[src/rtl/axi3_pkg.sv]
`default_nettype none
// ============================================================================
//  Module      : axi3_pkg
//  Description : Shared AXI3 types and constants for the write (and later
//                read) slave blocks: burst encoding, response codes, the
//                write-path state encoding and a WRAP-length legality helper.
//  Revision    : 1.0  initial release
// ============================================================================
package axi3_pkg;

  typedef enum logic [1:0] {
    FIXED = 2'b00,
    INCR  = 2'b01,
    WRAP  = 2'b10,
    RSVD  = 2'b11
  } burst_t;

  localparam logic [1:0] RESP_OKAY   = 2'b00;
  localparam logic [1:0] RESP_SLVERR = 2'b10;

  typedef enum logic [2:0] {
    IDLE   = 3'd0,
    AW_ACK = 3'd1,
    W_WAIT = 3'd2,
    W_ACK  = 3'd3,
    B_RESP = 3'd4
  } wr_state_t;

  // WRAP bursts are only defined for 2, 4, 8 or 16 beats.
  function automatic logic wrap_len_ok(input logic [3:0] len);
    return (len == 4'd1) || (len == 4'd3) || (len == 4'd7) || (len == 4'd15);
  endfunction

endpackage
`default_nettype wire

[src/rtl/axi3_burst_addr_gen.sv]
`default_nettype none
// ============================================================================
//  Module      : axi3_burst_addr_gen
//  Description : Combinational next-beat address for an AXI3 burst.
//                FIXED keeps the address, INCR aligns then steps by the beat
//                size (wraps at ADDR_W bits), WRAP stays inside the aligned
//                window of size bytes*(len+1). Reserved burst type holds.
//  Ports       : addr_i      current beat byte address
//                size_i      log2(bytes per beat)
//                len_i       beats-1
//                burst_i     burst type
//                next_addr_o address of the following beat
//  Revision    : 1.0  initial release
// ============================================================================
module axi3_burst_addr_gen
  import axi3_pkg::*;
#(
  parameter int ADDR_W = 32
) (
  input  logic [ADDR_W-1:0] addr_i,
  input  logic [2:0]        size_i,
  input  logic [3:0]        len_i,
  input  burst_t            burst_i,
  output logic [ADDR_W-1:0] next_addr_o
);

  logic [ADDR_W-1:0] bytes_w;
  logic [ADDR_W-1:0] bound_w;

  always_comb begin
    bytes_w     = ADDR_W'(1) << size_i;
    bound_w     = bytes_w * (ADDR_W'(len_i) + ADDR_W'(1));
    next_addr_o = addr_i;
    case (burst_i)
      FIXED:   next_addr_o = addr_i;
      INCR:    next_addr_o = (addr_i & ~(bytes_w - ADDR_W'(1))) + bytes_w;
      WRAP:    next_addr_o = (addr_i & ~(bound_w - ADDR_W'(1))) |
                             ((addr_i + bytes_w) & (bound_w - ADDR_W'(1)));
      default: next_addr_o = addr_i;
    endcase
  end

endmodule
`default_nettype wire

[src/rtl/axi3_write_slave.sv]
`default_nettype none
// ============================================================================
//  Module      : axi3_write_slave
//  Description : AXI3 write-path responder with one outstanding transaction.
//                Accepts an AW burst, absorbs W beats into a local byte-lane
//                memory and returns a B response. Every handshake output is a
//                register; each READY is a single-cycle pulse one cycle after
//                the matching VALID is seen.
//  Ports       : clk, reset             clock, synchronous active-high reset
//                AW* (ID/ADDR/LEN/SIZE/BURST/VALID/READY)  address channel
//                W*  (ID/DATA/STRB/LAST/VALID/READY)       data channel
//                B*  (ID/RESP/VALID/READY)                 response channel
//  Revision    : 1.0  initial release
// ============================================================================
module axi3_write_slave
  import axi3_pkg::*;
#(
  parameter int ID_W   = 4,
  parameter int ADDR_W = 32,
  parameter int DATA_W = 32,
  parameter int DEPTH  = 256
) (
  input  logic                clk,
  input  logic                reset,
  input  logic [ID_W-1:0]     AWID,
  input  logic [ADDR_W-1:0]   AWADDR,
  input  logic [3:0]          AWLEN,
  input  logic [2:0]          AWSIZE,
  input  logic [1:0]          AWBURST,
  input  logic                AWVALID,
  output logic                AWREADY,
  input  logic [ID_W-1:0]     WID,
  input  logic [DATA_W-1:0]   WDATA,
  input  logic [DATA_W/8-1:0] WSTRB,
  input  logic                WLAST,
  input  logic                WVALID,
  output logic                WREADY,
  output logic [ID_W-1:0]     BID,
  output logic [1:0]          BRESP,
  output logic                BVALID,
  input  logic                BREADY
);

  localparam int STRB_W   = DATA_W / 8;
  localparam int IDX_W    = $clog2(DEPTH);
  localparam int MAX_SIZE = $clog2(STRB_W);
  localparam logic [ADDR_W-1:0] BYTE_LIMIT = ADDR_W'(DEPTH * STRB_W);

  wr_state_t         state_q;
  logic              awready_q, wready_q, bvalid_q, err_q;
  logic [ID_W-1:0]   bid_q, awid_q;
  logic [1:0]        bresp_q;
  logic [ADDR_W-1:0] addr_q, addr_d;
  logic [3:0]        len_q;
  logic [2:0]        size_q;
  burst_t            burst_q;
  logic [4:0]        cnt_q;
  logic [DATA_W-1:0] mem_q [DEPTH];

  logic              aw_illegal_w, beat_err_w, in_range_w, commit_w;
  logic [ADDR_W-1:0] aw_align_mask_w;
  logic [IDX_W-1:0]  word_idx_w;

  axi3_burst_addr_gen #(.ADDR_W(ADDR_W)) u_addr_gen (
    .addr_i      (addr_q),
    .size_i      (size_q),
    .len_i       (len_q),
    .burst_i     (burst_q),
    .next_addr_o (addr_d)
  );

  always_comb begin
    aw_align_mask_w = (ADDR_W'(1) << AWSIZE) - ADDR_W'(1);
    aw_illegal_w    = (AWBURST == RSVD) || (AWSIZE > 3'(MAX_SIZE)) ||
                      ((AWBURST == WRAP) &&
                       (!wrap_len_ok(AWLEN) || ((AWADDR & aw_align_mask_w) != '0)));
    in_range_w      = addr_q < BYTE_LIMIT;
    // A WLAST on any beat other than beat AWLEN (early or late) is an error.
    beat_err_w      = !in_range_w || (WID != awid_q) ||
                      (WLAST && (cnt_q != {1'b0, len_q}));
    // Once a burst is in error no further bytes land in memory, including
    // the beat that raised the error; surplus beats past AWLEN are dropped.
    commit_w        = !reset && (state_q == W_ACK) && !err_q && !beat_err_w &&
                      (cnt_q <= {1'b0, len_q});
    word_idx_w      = addr_q[IDX_W+MAX_SIZE-1:MAX_SIZE];
  end

  always_ff @(posedge clk) begin
    if (reset) begin
      state_q   <= IDLE;
      awready_q <= 1'b0;
      wready_q  <= 1'b0;
      bvalid_q  <= 1'b0;
      bid_q     <= '0;
      bresp_q   <= RESP_OKAY;
      awid_q    <= '0;
      addr_q    <= '0;
      len_q     <= '0;
      size_q    <= '0;
      burst_q   <= FIXED;
      cnt_q     <= '0;
      err_q     <= 1'b0;
    end else begin
      case (state_q)
        IDLE: begin
          if (AWVALID) begin
            state_q   <= AW_ACK;
            awready_q <= 1'b1;
          end
        end
        AW_ACK: begin
          awready_q <= 1'b0;
          awid_q    <= AWID;
          addr_q    <= AWADDR;
          len_q     <= AWLEN;
          size_q    <= AWSIZE;
          burst_q   <= burst_t'(AWBURST);
          err_q     <= aw_illegal_w;
          cnt_q     <= '0;
          state_q   <= W_WAIT;
        end
        W_WAIT: begin
          if (WVALID) begin
            state_q  <= W_ACK;
            wready_q <= 1'b1;
          end
        end
        W_ACK: begin
          wready_q <= 1'b0;
          addr_q   <= addr_d;
          err_q    <= err_q | beat_err_w;
          // Saturate so an over-long burst can never alias back into range.
          if (cnt_q != 5'h1F) cnt_q <= cnt_q + 5'd1;
          if (WLAST) begin
            state_q  <= B_RESP;
            bvalid_q <= 1'b1;
            bid_q    <= awid_q;
            bresp_q  <= (err_q | beat_err_w) ? RESP_SLVERR : RESP_OKAY;
          end else begin
            state_q  <= W_WAIT;
          end
        end
        B_RESP: begin
          if (BREADY) begin
            state_q  <= IDLE;
            bvalid_q <= 1'b0;
          end
        end
        default: state_q <= IDLE;
      endcase
    end
  end

  // Storage is deliberately not reset: data survives a reset mid-burst.
  always_ff @(posedge clk) begin
    if (commit_w) begin
      for (int i = 0; i < STRB_W; i++) begin
        if (WSTRB[i]) mem_q[word_idx_w][8*i +: 8] <= WDATA[8*i +: 8];
      end
    end
  end

  assign AWREADY = awready_q;
  assign WREADY  = wready_q;
  assign BVALID  = bvalid_q;
  assign BID     = bid_q;
  assign BRESP   = bresp_q;

endmodule
`default_nettype wire

[config.mk]
export PLATFORM = ihp-sg13g2
export DESIGN_NAME = axi3_write_slave
export DESIGN_NICKNAME = d
export VERILOG_FILES = /design/src/rtl/axi3_pkg.sv /design/src/rtl/axi3_burst_addr_gen.sv /design/src/rtl/axi3_write_slave.sv
export SDC_FILE = /design/constraint.sdc
export NUM_CORES = 1
export LEC_CHECK = 0
export ABC_AREA = 1
export BUFFER_PORTS_ARGS = -buffer_cell sg13g2_buf_2
export CAP_MARGIN = 20
export CORE_MARGIN = 20
export CORE_UTILIZATION = 55
export CTS_CLUSTER_SIZE = 6
export DETAILED_ROUTE_END_ITERATION = 7
export PLACE_DENSITY = 0.75
export SLEW_MARGIN = 30
export SYNTH_ARGS = -nofsm -noshare
export SYNTH_HDL_FRONTEND = slang
export SYNTH_SLANG_ARGS = --single-unit
[constraint.sdc]
create_clock -name clk -period 3.98 [get_ports clk]
set_input_delay 1.194 -clock clk [delete_from_list [all_inputs] [get_ports clk]]
set_output_delay 1.194 -clock clk [all_outputs]
set_load 0.005 [all_outputs]
* Word-level counts from Yosys, hierarchy flattened
Index checks and enable logic that the tools add are counted.
Operators by class: $add $sub $neg 7, $mul 1, order comparisons 2, equal/unequal tests 21, shift-type cells 2, muxes and demuxes 18, bitwise gates (word level) 8, reduce and logical (&&, ||, !) cells 25
Operators with widths (count):
- $and A32 B32 Y32 | 4
- $pmux W32 S2 | 2
- $add A32 B32 Y32 | 2
- $not A32 Y32 | 2
- $shl A1 B3 Y32 const A | 2
- $sub A32 B1 Y32 const B | 2
- $lt A32 B11 Y1 const B | 1
- $mul A32 B32 Y32 | 1
- $or A32 B32 Y32 | 1
- $reduce_bool A32 Y1 | 1
- $sub A32 B2 Y32 const B | 1
- $pmux W3 S5 | 1
- $mux W3 | 4
- $pmux W5 S2 | 1
- $reduce_and A2 Y1 | 5
- $logic_or A1 B1 Y1 | 8
- $ne A2 B2 Y1 const B | 4
- $pmux W1 S2 | 4
- $reduce_bool A2 Y1 | 4
- $eq A2 B2 Y1 const B | 3
- $eq A3 B2 Y1 const B | 2
- $reduce_and A3 Y1 | 2
- $add A4 B1 Y5 const B | 1
- $add A5 B1 Y5 const B | 1
- 20 further kinds | 25
Storage, ports and cells: register bits after elaboration 63, input bits 91, output and inout port bits 9, word-level logic and storage cells 97

* Depth between registers and ports, before layout
Gate-level depths: netlist of the first run.
depth in word-level cells 9, depth in mapped cells 23, mapped depth without buffers 22

* Cells and area by module
A second synthesis of the first run with hierarchy kept.
Unflattened totals: cell total of the unflattened synthesis 795, area total of the unflattened synthesis 9330.6 µm²
By module, submodules not included:
- axi3_write_slave | instances 1, cells each 365, area an instance 5598.9 µm², seq. area each 3037.3 µm²
- axi3_burst_addr_gen | instances 1, cells each 430, area an instance 3731.8 µm², seq. area each 0.0 µm²

* Least setup slack after synthesis of the first run
Ideal clock, no wire load.
kind input to register, start point in WID[1], end point reg err_q, setup time 0.128 ns, data arrival time 1.748 ns, data required time 3.852 ns, path slack 2.104 ns, cell stages on the path 5, path buffers 0, path through xor2_1 -> nor4_1 -> nand4_1 -> o21ai_1 -> a21oi_1
Between the ends: longest elaborated chain between the ends 5
RTL lines:
- start: declaration | RTL line axi3_write_slave.sv:32 | input logic [ID_W-1:0] WID,
- $ne A4 B4 Y1 | RTL line axi3_write_slave.sv:79 | beat_err_w = !in_range_w || (WID != awid_q) ||
- $logic_or A1 B1 Y1 (2 in a row) | RTL line axi3_write_slave.sv:79
- $or A1 B1 Y1 | RTL line axi3_write_slave.sv:131 | err_q <= err_q | beat_err_w;
- $pmux W1 S2 | RTL line axi3_write_slave.sv:104 | case (state_q)
- end signal: assignment | RTL line axi3_write_slave.sv:118 | err_q <= aw_illegal_w;
- end signal: assignment | RTL line axi3_write_slave.sv:131
- end: declaration | RTL line axi3_write_slave.sv:50 | logic awready_q, wready_q, bvalid_q, err_q;
Every way passes these cells. A chain may end at the register's enable or synchronous reset.

* Final worst setup path of the first run
start point reg size_q[1], end point reg addr_q[23]
Between the ends: longest elaborated chain between the ends 8, elaborated cells on any way between the ends 14, classes of those cells 4 x add/sub; 1 x mul; 1 x shift; 2 x mux; 6 x bitwise
RTL lines:
- start: declaration | RTL line axi3_write_slave.sv:55 | logic [2:0] size_q;
- start signal: assignment | RTL line axi3_write_slave.sv:99 | size_q <= '0;
- start signal: assignment | RTL line axi3_write_slave.sv:116 | size_q <= AWSIZE;
- $shl A1 B3 Y32 * | RTL line axi3_burst_addr_gen.sv:31 | bytes_w = ADDR_W'(1) << size_i;
- $mul A32 B32 Y32 | RTL line axi3_burst_addr_gen.sv:32 | bound_w = bytes_w * (ADDR_W'(len_i) + ADDR_W'(1));
- $sub A32 B1 Y32 | RTL line axi3_burst_addr_gen.sv:37, axi3_burst_addr_gen.sv:38
- $not A32 Y32 | RTL line axi3_burst_addr_gen.sv:37 | WRAP: next_addr_o = (addr_i & ~(bound_w - ADDR_W'(1))) |
- $and A32 B32 Y32 | RTL line axi3_burst_addr_gen.sv:37
- $or A32 B32 Y32 | RTL line axi3_burst_addr_gen.sv:37
- $pmux W32 S2 * | RTL line axi3_burst_addr_gen.sv:34 | case (burst_i)
- $pmux W32 S2 * | RTL line axi3_write_slave.sv:104
- end signal: assignment | RTL line axi3_write_slave.sv:130 | addr_q <= addr_d;
- end: declaration | RTL line axi3_write_slave.sv:53 | logic [ADDR_W-1:0] addr_q, addr_d;
Mark *: on every way between the ends. The rest lies on a longest branch, timed or not.

==> results of run 1 <==
## layout by cell type, fill, tap and decap left out, drive strengths merged
master	synthesis	layout
nand3	57	57
a221oi	8	8
nand3b	8	8
tiehi	1	62
dfrbpq	62	62
xnor2	25	25
inv	95	97
nand2b	25	25
buf	36	114
a22oi	1	1
a21oi	103	103
o21ai	71	71
nor4	13	13
nor2b	14	14
nand2	157	157
xor2	9	9
and2	3	3
nor3	23	23
nor2	74	74
and3	3	3
tielo	1	1
nand4	8	8
a21o	7	7
## registers in the layout, indices dropped and copies added, names as in the netlist, 2 cells and up
name,cells
BID,4
size_q,3
addr_q,32
burst_q,2
state_q,3
len_q,4
cnt_q,5
awid_q,4
## logic make-up (layout without fill, tap and decap cells)
| group | count (synthesis) | in the layout | share of synthesized area |
|---|---|---|---|
| AOI/OAI and AO/OA | 190 | 190 | 0.190 |
| xor gates and xnor gates | 34 | 34 | 0.0516 |
| buffers and inverters | 131 | 211 | 0.0996 |
| DFF | 62 | 62 | 0.318 |
| other | 2 | 63 | 0.00152 |
| and+or+nand+nor | 385 | 385 | 0.340 |
## routing by layer
layer   up-vias  wire, um  track usage
Metal5        -         0            0
Metal4        0      1080      0.00297
Metal3      190      8350        0.137
Metal2     2522     11000        0.259
Metal1     2918         -            -
## worst max-delay path by stage
stage,startpoint,to,slack [ps],cells past startpoint
6_report,size_q[1],addr_q[23],1520,18
5_1_grt,size_q[1],addr_q[27],1220,19
4_1_cts,size_q[2],addr_q[27],1510,19
3_5_place_dp,size_q[2],addr_q[27],1520,19
3_3_place_gp,size_q[2],addr_q[27],1560,19
2_1_floorplan,WID[1],err_q,2100,5
## stage by stage
stage               std cells  power, mW  utilization
floorplan                 865       1.38            -
global placement          926       1.49        0.615
detailed placement        926       1.51        0.615
CTS                       945       1.99        0.639
global route              945       2.09        0.639
finish                    945       1.99        0.639
## report_power, final
group	switching, mW	total (mW)	internal, mW
clock	0.178	0.482	0.303
sequential	0.0385	0.970	0.931
combinational	0.340	0.537	0.197
## area by class of cell
cell class,instances,area [um2],area share
clock buffers,17,392,0.0363
clock inverters,2,10.9,0.00101
inverters,95,526,0.0487
multi-input cells,609,5560,0.515
flip-flops and latches,62,3040,0.281
tie cells,63,457,0.0423
repair buffers,97,816,0.0756
## critical path, cell delays in order (launching register included)
cell	delay [ps]
dfrbpq_1	170
buf_1	150
inv_2	110
nand3_1	300
a21oi_2	220
nand2_2	90
nand2_2	40
nand2_2	60
nand2_2	60
nand2_2	80
nand2_2	40
nand2_2	70
nand2_2	70
nand4_1	320
nor3_2	250
nand2b_1	130
nand3_1	70
nand2b_1	50
a21oi_1	60
==> flow_summary.yaml, run 1 <==
logic_synthesis:
  syn_area_per_cell_um2: 11.9
  synth_ff_type: "dfrbpq_1"
  synth_top_cell_area_share: 0.318
  syn-instance-count: 804
  yosysTopAreaCell: "dfrbpq_1"
  ys_top_cells_by_area: "dfrbpq_1, nand2_1, a21oi_1"
  yosysUniqueCellTypes: 35
  yosys_warnings: 1
  ys_seq_area_frac: 0.318
  yosys-top-cells-count: "nand2_1, a21oi_1, inv_1"
  synth_area_mm2: 0.00957
  ys_seq_elements: 62
  yosysMostFrequentCell: "nand2_1"
clocking:
  root_buffer: "buf_4"
  clkTransAtPathRegs_ps: 30
  clkSinkCount: 62
  cts_buffers: 17
  cts_tree: "done"
  clock_path_buffers: 2
  ctsResizeCount: 0
  ctsHoldBuffers: 0
  htree_levels: 4
  postCtsSetupBuffers: 0
  insertion_delay_ps: 320
sta:
  maxSlewViolCount: 0
  fmax_ghz: 0.407
  fin_setup_tns_ps: 0
  tightest_slew_ps: 372
  setup_viol: 0
  fin_crit_ps: 2460
  min_period_over_period: 0.618
  fin_worst_skew_ps: 3.64
  hold_viol: 0
  rsz0062_at_grt: "false"
  slew_headroom: 0.852
  setup_slack_ps: 1520
  drv_fanout: 1
  whs_ps: 264
setup_path:
  worstPathRequired_ps: 4180
  cp_max_fo: 8
  crit_type: "reg -> reg"
  r2r-start: "size_q[1]"
  startpoint_type: "register"
  reg2reg_slack_ps: 1520
  cp_data_arrival_time_ps: 2660
  r2r_cells: 18
  worstSetupEndpointType: "register"
  timing.rr.end: "addr_q[23]"
floorplan:
  n_tap_cell: 0
  pin_count: 100
  die-area_mm2: 0.0295
  floorplan.initialDensity: 0.566
  rows: 34
  coreArea_mm2: 0.0169
  fp.dieW_um: 172
  die_h_um: 172
routing:
  ant_nets: 0
  vias: 5630
  drtIter0Drc: 265
  wl_per_cell_um: 21.7
  drc: 0
  vias_per_cell: 5.96
  wirelength_um: 20500
  firstDrtPassIters: 4
run_status:
  violations: "max-fanout violations"
  status: "finished with violations"
min_path:
  hp-class: "reg -> reg"
  hold_depth: 1
  min_from: "state_q[0]"
  min_to: "state_q[0]"
placed_design:
  place_hpwl_um: 16600
  dpl_cell_area_mm2: 0.0104
  dp_slack_ps: 1520
  gp_congestion: 0.512
  numPortBuffers: 62
run:
  cap_violations: 0
grt:
  grt_max_degree: 17
  grt_first_pass_wirelength_um: 32800
  grt_overflow: 0
  grt_pass1_vias: 5385
  antenna_found_initial: 0
  grt_usage: 0.0960
power:
  ir_worst_vdd_uv: 6260
  power.leakage_nw: 415
  power_per_cell_area_mw_per_mm2: 184
cells_and_area:
  finish.instance_area_mm2: 0.0108
  fillers: 967
  syn_to_final_growth_pct: 12.9
  finalNetCount: 1036
  diodes: 0
  drive_above_1_share: 0.115
Note: power is estimated with default switching activity, not from simulation.
==> inputs of run 2 (changes only) <==
clock period = 2.32 ns   (was 3.98 ns; I/O delays follow)
==> run 2 against run 1 <==
The run still ends with max-fanout violations unresolved; non-clock buffer count rose by 20; global-route usage barely moved; total power rose by 73%; die area did not move; sequential cell count did not move; final area rose by 1.6%; critical path depth rose by 2; register-to-register slack got worse by 1400 ps; clock skew rose by 2.7 ps; combinational power rose by 75%.
==> flow_summary.yaml, run 2 (same netlist as run 1, synthesis figures left out) <==
floorplan:
  die-area_mm2: 0.0295
  rows: 34
  coreArea_mm2: 0.0169
  n_tap_cell: 0
  fp.dieW_um: 172
  pin_count: 100
  die_h_um: 172
  floorplan.initialDensity: 0.566
clocking:
  htree_levels: 4
  clock_path_buffers: 2
  clkTransAtPathRegs_ps: 30
  ctsHoldBuffers: 0
  clkSinkCount: 62
  cts_buffers: 17
  root_buffer: "buf_4"
  cts_tree: "done"
  insertion_delay_ps: 330
setup_path:
  crit_buf_inv: 2
  crit_chain: "inv_1 -> nand3_1 -> nand2_2 -> nand2_1 -> nor2_1 -> nand2_2 -> nand2_2 -> nand2_2 -> nand2_2 -> nand2_2 -> nand2_2 -> nand2_2 -> nand2_2 -> nand4_1 -> buf_2 -> nor3_2 -> nand2b_1 -> nand3_1 -> nand2b_1 -> a21oi_1"
  cp_data_arrival_time_ps: 2370
  worstSetupEndpointType: "register"
  cp_max_fo: 7
  critPathMaxStageDelay_ps: 240
  worstPathRequired_ps: 2520
  crit_family: "simple AND/OR/NAND/NOR gates"
  crit_top_cell: "nand2_2"
  startpoint_type: "register"
  slowest_stage: "dfrbpq_1"
  crit_type: "reg -> reg"
routing:
  vias_per_cell: 5.92
  drtIter0Drc: 308
  wl_per_cell_um: 21.3
  ant_nets: 0
  wirelength_um: 20600
  firstDrtPassIters: 4
  drc: 0
  vias: 5712
sta:
  rsz0062_at_grt: "true"
  setup_viol: 0
  fmax_ghz: 0.461
  slew_headroom: 0.879
  fin_crit_ps: 2170
  min_period_over_period: 0.935
  hold_viol: 0
  maxSlewViolCount: 0
  tightest_slew_ps: 303
  fin_worst_skew_ps: 6.34
  drv_fanout: 1
power:
  finalPower_mw: 3.44
  power.leakage_nw: 411
  power_per_cell_area_mw_per_mm2: 313
  ir_worst_vdd_uv: 6370
grt:
  grt_overflow: 0
  grt_max_degree: 17
  grt_usage: 0.0962
  grt_first_pass_wirelength_um: 33100
  antenna_found_initial: 0
  grt_pass1_vias: 5514
cells_and_area:
  largest_reg_flops: 32
  drive_above_1_share: 0.122
  final_cell_mix: "nand2_1, a21oi_1, inv_1"
  layout_commonest_cell: "nand2_1"
  finalNetCount: 1056
  fillers: 946
  syn_to_final_growth_pct: 14.7
  diodes: 0
  reg_top3: "addr_q x32, cnt_q x5"
  largest_register: "addr_q"
  utilization: 0.649
min_path:
  hp-class: "reg -> reg"
placed_design:
  numPortBuffers: 62
  place_hpwl_um: 16900
  gp_congestion: 0.508
run:
  cap_violations: 0
run_status:
  status: "finished with violations"
  violations: "max-fanout violations"
run 2: per-layer routing:
layer	vias up	wire length (um)	track usage	part of all wire
Metal5	-	0	0	0
Metal4	0	995	0.000313	0.048
Metal3	183	8340	0.141	0.41
Metal2	2569	11200	0.258	0.55
Metal1	2960	-	-	-
run 2: area by class of cell:
type	instances	area [um2]	area share
repair buffers	117	969	0.0883
clock inverters	2	10.9	0.000992
multi-input cells	609	5580	0.509
flip-flops and latches	62	3040	0.277
clock buffers	17	392	0.0357
tie cells	63	457	0.0417
inverters	95	526	0.0480
run 2: power by group:
group | total (mW) | internal (mW) | switching [mW]
combinational | 0.939 | 0.353 | 0.587
clock | 0.830 | 0.521 | 0.309
sequential | 1.67 | 1.60 | 0.0729
total | 3.44 | 2.47 | 0.968
run 2: path summary, 6_finish.rpt:
path                                  from         end  slack (ps)  cells after the start
worst min register to register  state_q[0]  state_q[0]         260                      1
worst max register to register   size_q[0]  addr_q[23]         150                     20
worst max-delay path             size_q[0]  addr_q[23]         150                     20
worst min-delay path            state_q[0]  state_q[0]         260                      1
run 2: repair_timing:
item	in CTS	in global routing
endpoints found under the setup margin	0	14
resized for setup	0	7
setup buffers	0	13
run 2: stage by stage:
step / worst slack, ps / cell area (um2) / TNS (ps) / instances / hold WS [ps]
2_1_floorplan: 498 / 10000 / 0 / 865 / 238
3_3_place_gp: 245 / 10400 / 0 / 933 / 249
4_1_cts: 122 / 10900 / 0 / 952 / 261
6_report: 152 / 11000 / 0 / 965 / 262
3_5_place_dp: 134 / 10400 / 0 / 933 / 250
5_1_grt: -26.2 / 11000 / -84.9 / 965 / 272
